## src/rtl/cache_control_two_cycle_if.sv

```systemverilog
// CPU-side request/response and physical-memory handshake of the cache controller.
interface cache_control_two_cycle_if;
  logic mem_read;
  logic mem_write;
  logic mem_resp;
  logic pmem_read;
  logic pmem_write;
  logic pmem_resp;

  // Environment side: CPU requester plus physical memory responder
  modport master (
    output mem_read, mem_write, pmem_resp,
    input  mem_resp, pmem_read, pmem_write
  );

  // Controller side
  modport slave (
    input  mem_read, mem_write, pmem_resp,
    output mem_resp, pmem_read, pmem_write
  );
endinterface

```

## src/rtl/cache_control_two_cycle.sv

```systemverilog
// Sequencing FSM for a 2-way, two-cycle cache: tag compare, dirty writeback,
// line fill, refetch and PLRU update, plus saturating hit/miss counters.
// Array write enables are active-low. Outputs decode the current state, and in
// COMPARE/FILL also the same-cycle hit/pmem_resp, so an asynchronous reset
// releases pmem_read/pmem_write and all write enables at once.
module cache_control_two_cycle #(
  parameter int CNT_W = 32
) (
  input  logic                     clk,
  input  logic                     rst,
  cache_control_two_cycle_if.slave bus,
  input  logic                     hit,
  input  logic                     hit_path,
  input  logic                     lru_path,
  input  logic                     lru_valid_bit,
  input  logic                     lru_dirty_bit,
  output logic [1:0]               load_tag_array,
  output logic [1:0]               load_valid_array,
  output logic [1:0]               load_data_array,
  output logic [1:0]               load_dirty_array,
  output logic [1:0]               dirty_input_array,
  output logic                     load_lru,
  output logic                     lru_input,
  output logic                     addr_bit,
  output logic                     data_bit,
  output logic [CNT_W-1:0]         hit_count,
  output logic [CNT_W-1:0]         miss_count
);

  typedef enum logic [2:0] {
    IDLE      = 3'd0,
    COMPARE   = 3'd1,
    WRITEBACK = 3'd2,
    FILL      = 3'd3,
    REFETCH   = 3'd4
  } state_t;

  state_t state;
  logic   is_write;

  // A request with both strobes set is handled as a write.
  assign is_write = bus.mem_write;

  function automatic logic [CNT_W-1:0] sat_inc(input logic [CNT_W-1:0] v);
    return (&v) ? v : v + CNT_W'(1);
  endfunction

  // State sequencing and saturating performance counters
  always_ff @(posedge clk or negedge rst) begin
    if (!rst) begin
      state      <= IDLE;
      hit_count  <= '0;
      miss_count <= '0;
    end else begin
      unique case (state)
        IDLE: begin
          if (bus.mem_read | bus.mem_write) state <= COMPARE;
        end
        COMPARE: begin
          if (hit) begin
            hit_count <= sat_inc(hit_count);
            state     <= IDLE;
          end else begin
            miss_count <= sat_inc(miss_count);
            state      <= (lru_valid_bit & lru_dirty_bit) ? WRITEBACK : FILL;
          end
        end
        WRITEBACK: begin
          if (bus.pmem_resp) state <= FILL;
        end
        FILL: begin
          if (bus.pmem_resp) state <= REFETCH;
        end
        REFETCH: begin
          // Re-read the SRAM so the freshly filled line is compared next.
          state <= COMPARE;
        end
        default: state <= IDLE;
      endcase
    end
  end

  // Datapath controls, handshakes and array write enables
  always_comb begin
    load_tag_array    = 2'b11;
    load_valid_array  = 2'b11;
    load_data_array   = 2'b11;
    load_dirty_array  = 2'b11;
    dirty_input_array = 2'b00;
    load_lru          = 1'b1;
    lru_input         = 1'b0;
    addr_bit          = 1'b0;
    data_bit          = 1'b0;
    bus.mem_resp      = 1'b0;
    bus.pmem_read     = 1'b0;
    bus.pmem_write    = 1'b0;
    case (state)
      COMPARE: begin
        if (hit) begin
          bus.mem_resp = 1'b1;
          load_lru     = 1'b0;
          lru_input    = hit_path;
          if (is_write) begin
            load_data_array[hit_path]   = 1'b0;
            load_dirty_array[hit_path]  = 1'b0;
            dirty_input_array[hit_path] = 1'b1;
          end
        end
      end
      WRITEBACK: begin
        addr_bit       = 1'b1;
        bus.pmem_write = 1'b1;
      end
      FILL: begin
        bus.pmem_read = 1'b1;
        // The victim way is written only in the cycle the line arrives.
        if (bus.pmem_resp) begin
          data_bit                   = 1'b1;
          load_data_array[lru_path]  = 1'b0;
          load_tag_array[lru_path]   = 1'b0;
          load_valid_array[lru_path] = 1'b0;
          load_dirty_array[lru_path] = 1'b0;
        end
      end
      default: ;
    endcase
  end

endmodule

```

## src/flat_wrapper.sv

```systemverilog
// flat-port wrapper written by rule: the top's interface ports become plain ports
module cache_control_two_cycle_flat 
#(
  parameter int CNT_W = 32
)
  (clk, rst, hit, hit_path, lru_path, lru_valid_bit, lru_dirty_bit, load_tag_array, load_valid_array, load_data_array, load_dirty_array, dirty_input_array, load_lru, lru_input, addr_bit, data_bit, hit_count, miss_count, bus_mem_read, bus_mem_write, bus_pmem_resp, bus_mem_resp, bus_pmem_read, bus_pmem_write);
  cache_control_two_cycle_if bus_i ();
  input  logic clk;
  input  logic rst;
  input  logic hit;
  input  logic hit_path;
  input  logic lru_path;
  input  logic lru_valid_bit;
  input  logic lru_dirty_bit;
  output logic [1:0] load_tag_array;
  output logic [1:0] load_valid_array;
  output logic [1:0] load_data_array;
  output logic [1:0] load_dirty_array;
  output logic [1:0] dirty_input_array;
  output logic load_lru;
  output logic lru_input;
  output logic addr_bit;
  output logic data_bit;
  output logic [CNT_W-1:0] hit_count;
  output logic [CNT_W-1:0] miss_count;
  input wire logic [$bits(bus_i.mem_read)-1:0] bus_mem_read;
  input wire logic [$bits(bus_i.mem_write)-1:0] bus_mem_write;
  input wire logic [$bits(bus_i.pmem_resp)-1:0] bus_pmem_resp;
  output wire logic [$bits(bus_i.mem_resp)-1:0] bus_mem_resp;
  output wire logic [$bits(bus_i.pmem_read)-1:0] bus_pmem_read;
  output wire logic [$bits(bus_i.pmem_write)-1:0] bus_pmem_write;
  assign bus_i.mem_read = bus_mem_read;
  assign bus_i.mem_write = bus_mem_write;
  assign bus_i.pmem_resp = bus_pmem_resp;
  assign bus_mem_resp = bus_i.mem_resp;
  assign bus_pmem_read = bus_i.pmem_read;
  assign bus_pmem_write = bus_i.pmem_write;
  cache_control_two_cycle #(.CNT_W(CNT_W)) u_core (.clk(clk), .rst(rst), .bus(bus_i), .hit(hit), .hit_path(hit_path), .lru_path(lru_path), .lru_valid_bit(lru_valid_bit), .lru_dirty_bit(lru_dirty_bit), .load_tag_array(load_tag_array), .load_valid_array(load_valid_array), .load_data_array(load_data_array), .load_dirty_array(load_dirty_array), .dirty_input_array(dirty_input_array), .load_lru(load_lru), .lru_input(lru_input), .addr_bit(addr_bit), .data_bit(data_bit), .hit_count(hit_count), .miss_count(miss_count));
endmodule
```

## config.mk

```make
export PLATFORM = asap7
export DESIGN_NAME = cache_control_two_cycle_flat
export DESIGN_NICKNAME = d
export VERILOG_FILES = /design/src/rtl/cache_control_two_cycle_if.sv /design/src/rtl/cache_control_two_cycle.sv /design/src/flat_wrapper.sv
export SDC_FILE = /design/constraint.sdc
export NUM_CORES = 1
export LEC_CHECK = 0
export BUFFER_PORTS_ARGS = -buffer_cell BUFx2_ASAP7_75t_R
export CAP_MARGIN = 5
export CORE_ASPECT_RATIO = 1.5
export CORE_MARGIN = 1
export CORE_UTILIZATION = 38
export CORNER = BC
export CTS_CLUSTER_DIAMETER = 25
export CTS_CLUSTER_SIZE = 8
export DETAILED_ROUTE_END_ITERATION = 6
export HOLD_SLACK_MARGIN = 15.0
export PLACE_DENSITY = 0.59
export SKIP_LAST_GASP = 1
export SYNTH_ARGS = -nofsm -noshare
export SYNTH_HDL_FRONTEND = slang
export SYNTH_SLANG_ARGS = --single-unit
```

## constraint.sdc

```tcl
# times in ps, capacitances in fF
create_clock -name clk -period 850 [get_ports clk]
set_clock_uncertainty 20 [all_clocks]
set_input_delay 170 -clock clk [delete_from_list [all_inputs] [get_ports clk]]
set_output_delay 170 -clock clk [all_outputs]
set_load 2 [all_outputs]
```

* After elaboration in Yosys (flattened, before gate mapping)
Index checks and enable logic that the tools add are counted.
Widths: inputs -> output; s select.
** Cells by class
- Add/subtract/negate cells :: 2
- Magnitude comparators :: 4
- Eq/ne operators :: 7
- Mux-type cells :: 28
- Bitwise gates (word level) :: 7
- Reduce and logical (&&, ||, !) cells :: 8
** Operators with widths (count)
- $add 32x1->32 const B :: 2
- $reduce_and 32->1 :: 2
- $pmux 3 s5 :: 1
- $mux 2 :: 7
- $mux 1 :: 13
- $mux 3 :: 4
- $reduce_and 3->1 :: 3
- $eq 3x2->1 const B :: 2
- $lt 1x2->1 const B :: 2
- $ne 2x2->1 const B :: 2
- $not 2->2 :: 2
- $pmux 2 s2 :: 1
- $eq 3x1->1 const B :: 1
- $eq 3x3->1 const B :: 1
- $logic_not 3->1 :: 1
- $not 1->1 :: 3
- $demux 1 s1 :: 2
- $ge 1x1->1 const B :: 2
- $logic_and 1x1->1 :: 2
- $ne 2x1->1 const B :: 1
- $and 1x1->1 :: 1
- $or 1x1->1 :: 1
** Word-level totals
- Register bits :: 67
- Input port bits :: 10
- Output and inout bits :: 81
- Word-level logic and storage cells :: 59

* Logic depth before layout (Yosys ltp)
Gate-level depths: netlist of the first run.
- Depth in word-level cells :: 8
- Mapped depth :: 8
- Mapped depth without buffers :: 6

* Worst setup path before layout of the first run
Ideal clock, no wire load.
- Path type :: input to output
- From :: in hit
- To :: out load_dirty_array[0]
- Arrival time :: 304.2 ps
- Required time :: 660.0 ps
- Path slack :: 355.8 ps
- Cell stages on the path :: 8
- Path buffers :: 2
- Path through :: INVx1 OR4x1 BUFx2 INVx1 AND3x1 AO21x1 INVx1 BUFx2
** On the way
- Longest elaborated chain between the ends :: 2
** RTL lines
- from (decl) :: RTL line flat_wrapper.sv:10 : input logic hit;
- $mux 2
- $pmux 2 s2
- to (decl) :: RTL line flat_wrapper.sv:18 : output logic [1:0] load_dirty_array;
No other way between the ends.

* Worst setup path after layout of the first run
- From :: in hit
- To :: out load_data_array[1]
** On the way
- Longest elaborated chain between the ends :: 2
** RTL lines
- $mux 2 :: RTL line cache_control_two_cycle.sv:99 : if (hit) begin
- $pmux 2 s2 :: RTL line cache_control_two_cycle.sv:97 : case (state)
- to (decl) :: RTL line flat_wrapper.sv:17 : output logic [1:0] load_data_array;
No other way between the ends.

==> out/metrics.yaml, run 1 <==
slew-limit-headroom: 0.295
port_buffers: 90
synth_area_sq_um: 51.6
grt_pass1_vias: 3577
syn_to_final_growth_pct: 25.3
slew_violations: 0
numClockSinks: 67
clkLatencyLatePin_ps: 48
crit_required_ps: 660
synthCells: 352
grt_max_degree: 68
power.density_nw_per_um2: 4860
min_to: "u_core.hit_count[31]$_DFFE_PN0P_"
r2r_start: "u_core.hit_count[1]$_DFFE_PN0P_"
min_from: "u_core.hit_count[31]$_DFFE_PN0P_"
worst_r2r_path_depth: 6
synth-seq-cells: 67
tightest_slew_ps: 226
die_y_microns: 16.3
reg2reg_to: "u_core.hit_count[29]$_DFFE_PN0P_"
antenna_cells: 0
dp_hpwl_microns: 760
clockBufferDepth: 2
fp.dieW_microns: 11.5
path_clk_slew_ps: 18
min_period_over_period: 0.587
cts_tree: "built"
crit_family: "buffers and inverters"
cts_setup_buffers: 0
rows: 52
synth.distinct_cells: 30
crit_arrival_ps: 309
status: "finished, final reports clean"
drc: 0
holdPathStages: 1
num-nets-final: 517
critical-path-slowest-cell: "OR4x1"
place_area_sq_um: 63.1
hold_class: "flip-flop to flip-flop"
start_util: 0.389
clock.fmax_ghz: 2.00
reg2reg_slack_ps: 513
static-leakage-power_nw: 33.5
viasPerCell: 5.80
min_period_ps: 499
cts_max_level: 3
overflow: 0
yosysWarnings: 1
dr.pass1.iters: 3
antenna_left: 0
worstSetupPathType: "input pin to primary output"
avgSynthCellArea_sq_um: 0.146
cts_hold_buf: 0
worstSetupEndpointType: "primary output"
tns_ps: 0
cts-root-buf: "BUFx4"
grt_usage: 0.0668
slowest_delay_ps: 37
final-hold-violation-count: 0
dr.first_iter.drc_count: 58
finalWirelength_microns: 994
final_area_sq_um: 64.6
boundaryPins: 91
core_sq_um: 133
drt-wirelength-per-cell_microns: 1.61
cts_resized: 0
crit_fanout: 5
fin_util: 0.487
ys_seq_area_frac: 0.493
rsz0062_at_grt: "no"
post_route_cells_drive_above_1_share: 0.354
route.vias.total: 3572
grt_first_pass_wirelength_microns: 1620
crit_path_start_kind: "input pin"
cts_inserted_buffers: 9
die_area_sq_um: 187
setup_viol: 0
cap_violations: 0
gp_congestion: 0.534
crit_top_cell: "INVx1"
cp_num_buf_inv: 5
ir_drop_mv: 1.45
path_cells: "BUFx2, INVx1, OR4x1, INVx1, AND3x1, AO21x1, INVx1, BUFx2"
[worst max-delay path by stage]
stage,startpoint,end,depth (start not counted)
2_1_floorplan,hit,load_dirty_array[0],8
3_3_place_gp,hit,load_data_array[0],8
3_5_place_dp,hit,load_data_array[1],8
4_1_cts,hit,load_data_array[1],8
5_1_grt,hit,load_data_array[1],8
6_report,hit,load_data_array[1],8
[report_power, final]
part | switching, mW | internal, mW | total (mW)
Sequential | 0.0167 | 0.114 | 0.131
Combinational | 0.0548 | 0.0477 | 0.103
Clock | 0.0498 | 0.0308 | 0.0806
[cell usage after synthesis, drive strengths merged]
| cell type | count | area, sq um |
|---|---|---|
| NAND2 | 7 | 0.612 |
| AND4 | 1 | 0.102 |
| OR5 | 6 | 0.700 |
| TIEHI | 1 | 0.0437 |
| AOI21 | 5 | 0.583 |
| OA21 | 7 | 0.714 |
| INV | 75 | 3.28 |
| NOR3 | 3 | 0.481 |
| OR2 | 8 | 0.700 |
| AO32 | 1 | 0.117 |
| AND5 | 1 | 0.117 |
| AO21 | 9 | 0.787 |
| OA211 | 1 | 0.117 |
| AND2 | 13 | 1.14 |
| AOI22 | 1 | 0.146 |
| AO22 | 1 | 0.131 |
| NOR2 | 15 | 1.31 |
| BUF | 12 | 0.977 |
| OAI21 | 10 | 1.17 |
| DFFASRHQN | 67 | 25.4 |
| AND3 | 8 | 0.700 |
| OR4 | 27 | 2.86 |
| OR3 | 33 | 2.92 |
| AOI211 | 1 | 0.175 |
| XNOR2 | 39 | 6.28 |
[registers in the layout, summed over array words and instances (netlist names)]
name               cells
u_core.miss_count     32
u_core.hit_count      32
u_core.state           3
[metal layers]
metal / wire (microns) / track usage / vias to the layer above
M7: 0 / 0 / -
M6: 0 / 0 / 0
M5: 55 / 0.0306 / 0
M4: 75 / 0.0252 / 65
M3: 520 / 0.145 / 170
M2: 343 / 0.125 / 1963
M1: - / - / 1374
[cells in the final DEF, fill, tap and decap left out]
master       netlist  final
OR3x2              2      2
XNOR2x2           37     37
AOI211x1           1      1
AND5x1             1      1
AO21x1             9      9
OA21x2             7      7
BUFx2              9     90
TIEHIx1            1     67
AO22x1             1      1
DFFASRHQNx1       67     67
OAI21x1           10     10
XNOR2x1            2      2
AOI21x1            5      5
OR4x1             20     20
AOI22x1            1      1
OR3x1             31     31
AO32x1             1      1
INVx3              0      2
NOR2x1            15     15
NOR3x1             3      3
OR4x2              7      7
AND2x2            13     13
INVx4              0      2
OR5x1              6      6
BUFx4              0      9
NAND2x1            7      7
OR2x2              8      8
INVx5              0      3
AND3x1             8      8
AND4x1             1      1
OA211x2            1      1
INVx1             75     75
[through the flow]
step / setup WS [ps] / power, mW / std cells / hold slack, ps
finish: 351 / 0.314 / 616 / 19.3
floorplan: 356 / 0.207 / 418 / 17.7
global placement: 355 / 0.236 / 600 / 19.4
global route: 345 / 0.326 / 616 / 21.3
CTS: 350 / 0.317 / 616 / 19.5
detailed placement: 350 / 0.237 / 600 / 19.4
[cells by family (layout without fill, tap and decap cells)]
group	Yosys count	in the layout	share of synthesized area
flops	67	67	0.493
simple gates	122	122	0.226
buf+inv	87	181	0.0826
compound gates	36	36	0.0764
xor+xnor	39	39	0.122
other cells	1	67	0.000848
[final cells by class]
cell class / instances / area (sq um)
Tap cell: 104 / 3.03
Sequential cell: 67 / 25.4
Clock buffer: 9 / 0.919
Fill cell: 744 / 68.1
Multi-Input combinational cell: 197 / 21.9
Timing Repair Buffer: 90 / 6.56
Inverter: 75 / 3.28
Tie cell: 67 / 2.93
Clock inverter: 7 / 0.627
Note: power is estimated with default switching activity, not from simulation.
==> inputs of run 2 (changes only) <==
==> constraint.sdc (replaced) <==
# times in ps, capacitances in fF
create_clock -name clk -period 470 [get_ports clk]
set_clock_uncertainty 20 [all_clocks]
set_input_delay 94 -clock clk [delete_from_list [all_inputs] [get_ports clk]]
set_output_delay 94 -clock clk [all_outputs]
set_load 2 [all_outputs]
==> out/metrics.yaml, run 2 (same netlist as run 1, synthesis figures left out) <==
status: "finished, final reports clean"
multi_input_area_sq_um: 21.9  # unchanged
dr_wl_m4_microns: 90  # +20%
wl_m2_microns: 332  # -3.2%
fp.dieW_microns: 11.5  # unchanged
worst_r2r_path_depth: 6  # unchanged
viasPerCell: 5.81  # +0.25%
grt_max_degree: 68  # unchanged
die_y_microns: 16.3  # unchanged
sequentialPowerShare: 0.395  # -0.022
cts_resized: 0  # unchanged
clock.fmax_ghz: 2.86
dr.first_iter.drc_count: 86  # +48%
final_area_sq_um: 65.1  # +0.70%
num-nets-final: 517  # unchanged
switching_power_uw: 204  # +68%
grt_first_pass_wirelength_microns: 1600  # -1.6%
min_period_ps: 350
critPathLaunch: "u_core.state[1]$_DFFE_PN0P_"
reg.largest.list: "u_core.hit_count x32, u_core.miss_count x32, u_core.state x3"
numClockSinks: 67  # unchanged
syn_to_final_growth_pct: 26.2
antenna_cells: 0  # unchanged
nFillCells: 729  # -2.0%
start_util: 0.389  # unchanged
pre_cts_slack_ps: 124  # -226 ps
path_clk_slew_ps: 16  # -2 ps
drc: 0  # unchanged
cts_tree: "built"
slew_violations: 0  # unchanged
drt-wirelength-per-cell_microns: 1.62  # +0.30%
crit_fanout: 7  # +2
boundaryPins: 91  # unchanged
crit_path_start_kind: "flip-flop"
slew-limit-headroom: 0.264  # -0.0312
swShare: 0.339  # -0.0470
cap_violations: 0  # unchanged
route.m3.wl_microns: 517  # -0.58%
core_sq_um: 133  # unchanged
final_common_cell: "BUFx2"
cp_num_buf_inv: 4  # -1
min_period_over_period: 0.745
clkLatencyLatePin_ps: 47  # about the same
reg2reg_slack_ps: 138  # -376 ps
port_buffers: 90  # unchanged
die_area_sq_um: 187  # unchanged
antenna_left: 0  # unchanged
clockBufferDepth: 2  # unchanged
worstSetupEndpointType: "primary output"
post_route_cells_drive_above_1_share: 0.354  # unchanged
tns_ps: 0  # unchanged
r2r_start: "u_core.hit_count[0]$_DFFE_PN0P_"
crit_top_cell: "INVx1"
slowest_delay_ps: 49  # +12 ps
cts_max_level: 3  # unchanged
min_from: "u_core.hit_count[31]$_DFFE_PN0P_"
fin_ws_ps: 120  # -231 ps
seqCellArea_sq_um: 25.4  # unchanged
reg2reg_to: "u_core.hit_count[19]$_DFFE_PN0P_"
dr.pass1.iters: 2  # -1
overflow: 0  # unchanged
cts_setup_buffers: 0  # unchanged
crit_path_end: "load_dirty_array[0]"
final_cell_mix: "92 x BUFx2, 75 x INVx1, 67 x DFFASRHQNx1, 67 x TIEHIx1, 37 x XNOR2x2"
worstSetupPathType: "flip-flop to primary output"
cp.depth: 7  # -1
clock_power_share: 0.296  # +0.039
crit_family: "buffers and inverters"
rsz0062_at_grt: "no"
power_frac_comb: 0.309  # -0.017
power.density_nw_per_um2: 9230  # +90%
cts-root-buf: "BUFx4"
rows: 52  # unchanged
finalWirelength_microns: 997  # +0.30%
fin_util: 0.490  # +0.00341
grt_usage: 0.0661  # -0.000711
cts_hold_buf: 0  # unchanged
critical-path-slowest-cell: "DFFASRHQNx1"
crit_required_ps: 356  # -304 ps
hold_class: "flip-flop to flip-flop"
grt_pass1_vias: 3453  # -3.5%
place_area_sq_um: 63.1  # unchanged
cts_inserted_buffers: 9  # unchanged
tightest_slew_ps: 236  # +9.98 ps
dp_hpwl_microns: 759  # -0.24%
path_cells: "INVx1, OR4x1, INVx1, AND3x1, AO21x1, INVx1, BUFx2"
ir_drop_mv: 2.37  # +63%
route.vias.total: 3581  # +0.25%
static-leakage-power_nw: 33.9  # +1.3%
power.internal_uw: 397  # +110%
setup_viol: 0  # unchanged
final-hold-violation-count: 0  # unchanged
crit_arrival_ps: 236  # -73 ps
gp_congestion: 0.535  # +0.17%
[run 2: final cells by class]
type                       count  share of cell area
tie                           67              0.0450
inverter                      75              0.0504
timing repair buffer          90               0.101
tap                          104              0.0466
sequential                    67               0.390
clock buffer                  16              0.0307
multi-input combinational    197               0.336
[run 2: worst register-to-register path: stages (launching register included)]
cell and delay, ps:
DFFASRHQNx1 53, OR5x1 46, OR4x1 49, OR4x2 47
OR4x1 49, OR4x1 33, XNOR2x2 21
[run 2: metal layers]
layer,vias to the layer above,GRT usage,part of all wire
M7,-,0,0
M6,0,0,0
M5,0,0.0319,0.056
M4,62,0.0256,0.090
M3,196,0.140,0.52
M2,1948,0.126,0.33
M1,1375,-,-
[run 2: power groups by stage]
stage | logic [mW] | clock network [mW] | registers, mW
detailed placement | 0.187 | 0 | 0.242
CTS | 0.188 | 0.180 | 0.237
global route | 0.195 | 0.187 | 0.240
global placement | 0.186 | 0 | 0.241
floorplan | 0.138 | 0 | 0.236
finish | 0.186 | 0.178 | 0.237
[run 2: how the worst min path moves through the flow]
stage,end,slack [ps],cells past startpoint
floorplan,u_core.hit_count[31]$_DFFE_PN0P_,18,1
global placement,u_core.hit_count[31]$_DFFE_PN0P_,20,1
detailed placement,u_core.hit_count[31]$_DFFE_PN0P_,22,1
CTS,u_core.hit_count[31]$_DFFE_PN0P_,22,1
global route,u_core.hit_count[31]$_DFFE_PN0P_,22,1
finish,u_core.hit_count[31]$_DFFE_PN0P_,22,1
[run 2: stage by stage]
step	hold WS (ps)	power (mW)	cells
3_5_place_dp	21.5	0.429	600
6_report	21.6	0.600	616
3_3_place_gp	19.5	0.427	600
2_1_floorplan	17.7	0.375	418
4_1_cts	21.8	0.605	616
5_1_grt	22.5	0.621	616
==> inputs of run 3 (changes only) <==
==> constraint.sdc (replaced) <==
# times in ps, capacitances in fF
create_clock -name clk -period 350 [get_ports clk]
set_clock_uncertainty 20 [all_clocks]
set_input_delay 70 -clock clk [delete_from_list [all_inputs] [get_ports clk]]
set_output_delay 70 -clock clk [all_outputs]
set_load 2 [all_outputs]
==> out/metrics.yaml, run 3 (same netlist as run 1, synthesis figures left out) <==
core_sq_um: 133  # unchanged
numClockSinks: 67  # unchanged
fp.dieW_microns: 11.5  # unchanged
cts_setup_buffers: 0  # unchanged
static-leakage-power_nw: 34.6  # +2.1%
crit_family: "buffers and inverters"
final_common_cell: "BUFx2"
dp_hpwl_microns: 787  # +3.7%
die_y_microns: 16.3  # unchanged
cp_num_buf_inv: 4  # unchanged
crit_arrival_ps: 236  # about the same
antenna_cells: 0  # unchanged
slew-limit-headroom: 0.577  # +0.314
grt_pass1_vias: 3544  # +2.6%
grt_max_degree: 41  # -40%
clockBufferDepth: 2  # unchanged
crit_top_cell: "INVx1"
boundaryPins: 91  # unchanged
hold_class: "input pin to flip-flop"
critical-path-slowest-cell: "DFFASRHQNx1"
final_cells: 620  # +0.65%
crit_required_ps: 260  # -96 ps
antenna_left: 0  # unchanged
overflow: 0  # unchanged
dp.cells: 604  # +0.67%
min_period_over_period: 0.932
grt_first_pass_wirelength_microns: 1630  # +2.0%
route.vias.total: 3585  # +0.11%
worstSetupPathType: "flip-flop to primary output"
grt_usage: 0.0671  # +0.00101
post_route_cells_drive_above_1_share: 0.359  # +0.00501
power.density_nw_per_um2: 12500  # +35%
cts_inserted_buffers: 9  # unchanged
syn_to_final_growth_pct: 27.1
gp_congestion: 0.531  # -0.75%
num-nets-final: 521  # +0.77%
tns_ps: 0  # unchanged
crit_path_start_kind: "flip-flop"
finalWirelength_microns: 1010  # +0.90%
drc: 0  # unchanged
dr.first_iter.drc_count: 41  # -52%
die_area_sq_um: 187  # unchanged
crit_fanout: 7  # unchanged
path_clk_slew_ps: 18  # +2 ps
path_cells: "INVx1, OR4x1, INVx1, AND3x1, AO21x1, INVx1, BUFx2"
rsz0062_at_grt: "no"
dr.pass1.iters: 2  # unchanged
start_util: 0.389  # unchanged
ir_drop_mv: 3.69  # +56%
cap_violations: 0  # unchanged
slowest_delay_ps: 49  # about the same
cts_hold_buf: 0  # unchanged
final-hold-violation-count: 0  # unchanged
status: "finished, final reports clean"
tightest_slew_ps: 135  # -100 ps
cts-root-buf: "BUFx4"
reg.largest.list: "u_core.hit_count x32, u_core.miss_count x32, u_core.state x3"
clkLatencyLatePin_ps: 47  # about the same
cts_resized: 0  # unchanged
port_buffers: 90  # unchanged
rows: 52  # unchanged
setup_viol: 0  # unchanged
min_period_ps: 326
slew_violations: 0  # unchanged
final_cell_mix: "91 x BUFx2, 75 x INVx1, 67 x DFFASRHQNx1, 67 x TIEHIx1, 37 x XNOR2x2"
cts_max_level: 3  # unchanged
viasPerCell: 5.78  # -0.53%
drt-wirelength-per-cell_microns: 1.62  # +0.25%
clock.fmax_ghz: 3.07
cts_tree: "built"
worstSetupEndpointType: "primary output"
[run 3: changes by cell type in the layout (fill, tap and decap cells not counted)]
cell,before,now
BUFx2,92,91
INVx3,0,1
INVx4,0,1
BUFx12,1,3
BUFx8,4,1
BUFx3,0,2
BUFx6f,0,2
[run 3: cell type report]
| class | instances | area [sq um] |
|---|---|---|
| Clock buffer | 14 | 1.87 |
| Clock inverter | 2 | 0.160 |
| Fill cell | 761 | 67.1 |
| Inverter | 75 | 3.28 |
| Multi-Input combinational cell | 197 | 21.9 |
| Sequential cell | 67 | 25.4 |
| Tap cell | 104 | 3.03 |
| Tie cell | 67 | 2.93 |
| Timing Repair Buffer | 94 | 7.03 |
[run 3: worst paths after layout]
check	from	to	slack, ps	cells past startpoint
worst max register to register	u_core.hit_count[0]$_DFFE_PN0P_	u_core.hit_count[28]$_DFFE_PN0P_	41	6
min in group asynchronous	rst	u_core.miss_count[7]$_DFFE_PN0P_	28	1
worst min register to register	u_core.hit_count[31]$_DFFE_PN0P_	u_core.hit_count[31]$_DFFE_PN0P_	21	1
max in group asynchronous	rst	u_core.hit_count[24]$_DFFE_PN0P_	210	2
worst min-delay path	bus_pmem_resp	u_core.state[2]$_DFFE_PN0P_	20	2
worst max-delay path	u_core.state[1]$_DFFE_PN0P_	load_data_array[0]	24	7
[run 3: layer usage]
layer  routed length [microns]  global-route usage
M2                         353               0.130
M7                           0                   0
M5                          50              0.0262
M4                          84              0.0279
M6                           0                   0
M3                         517               0.143
[run 3: power by group]
part | switching (mW) | internal [mW]
sequential | 0.0396 | 0.278
clock | 0.105 | 0.138
combinational | 0.135 | 0.121
[run 3: stage by stage]
stage / hold WS [ps] / instance area, sq um / power (mW) / utilization / setup slack (ps)
after global routing: 17.3 / 65.6 / 0.845 / 0.494 / 10.7
after detailed placement: 20.9 / 63.5 / 0.581 / 0.479 / 45.9
after global placement: 19.8 / 63.5 / 0.579 / 0.479 / 49.9
final: 19.8 / 65.6 / 0.816 / 0.494 / 23.8
after floorplan: 17.7 / 54.4 / 0.503 / - / 45.0
after CTS: 18.1 / 65.6 / 0.824 / 0.494 / 19.0
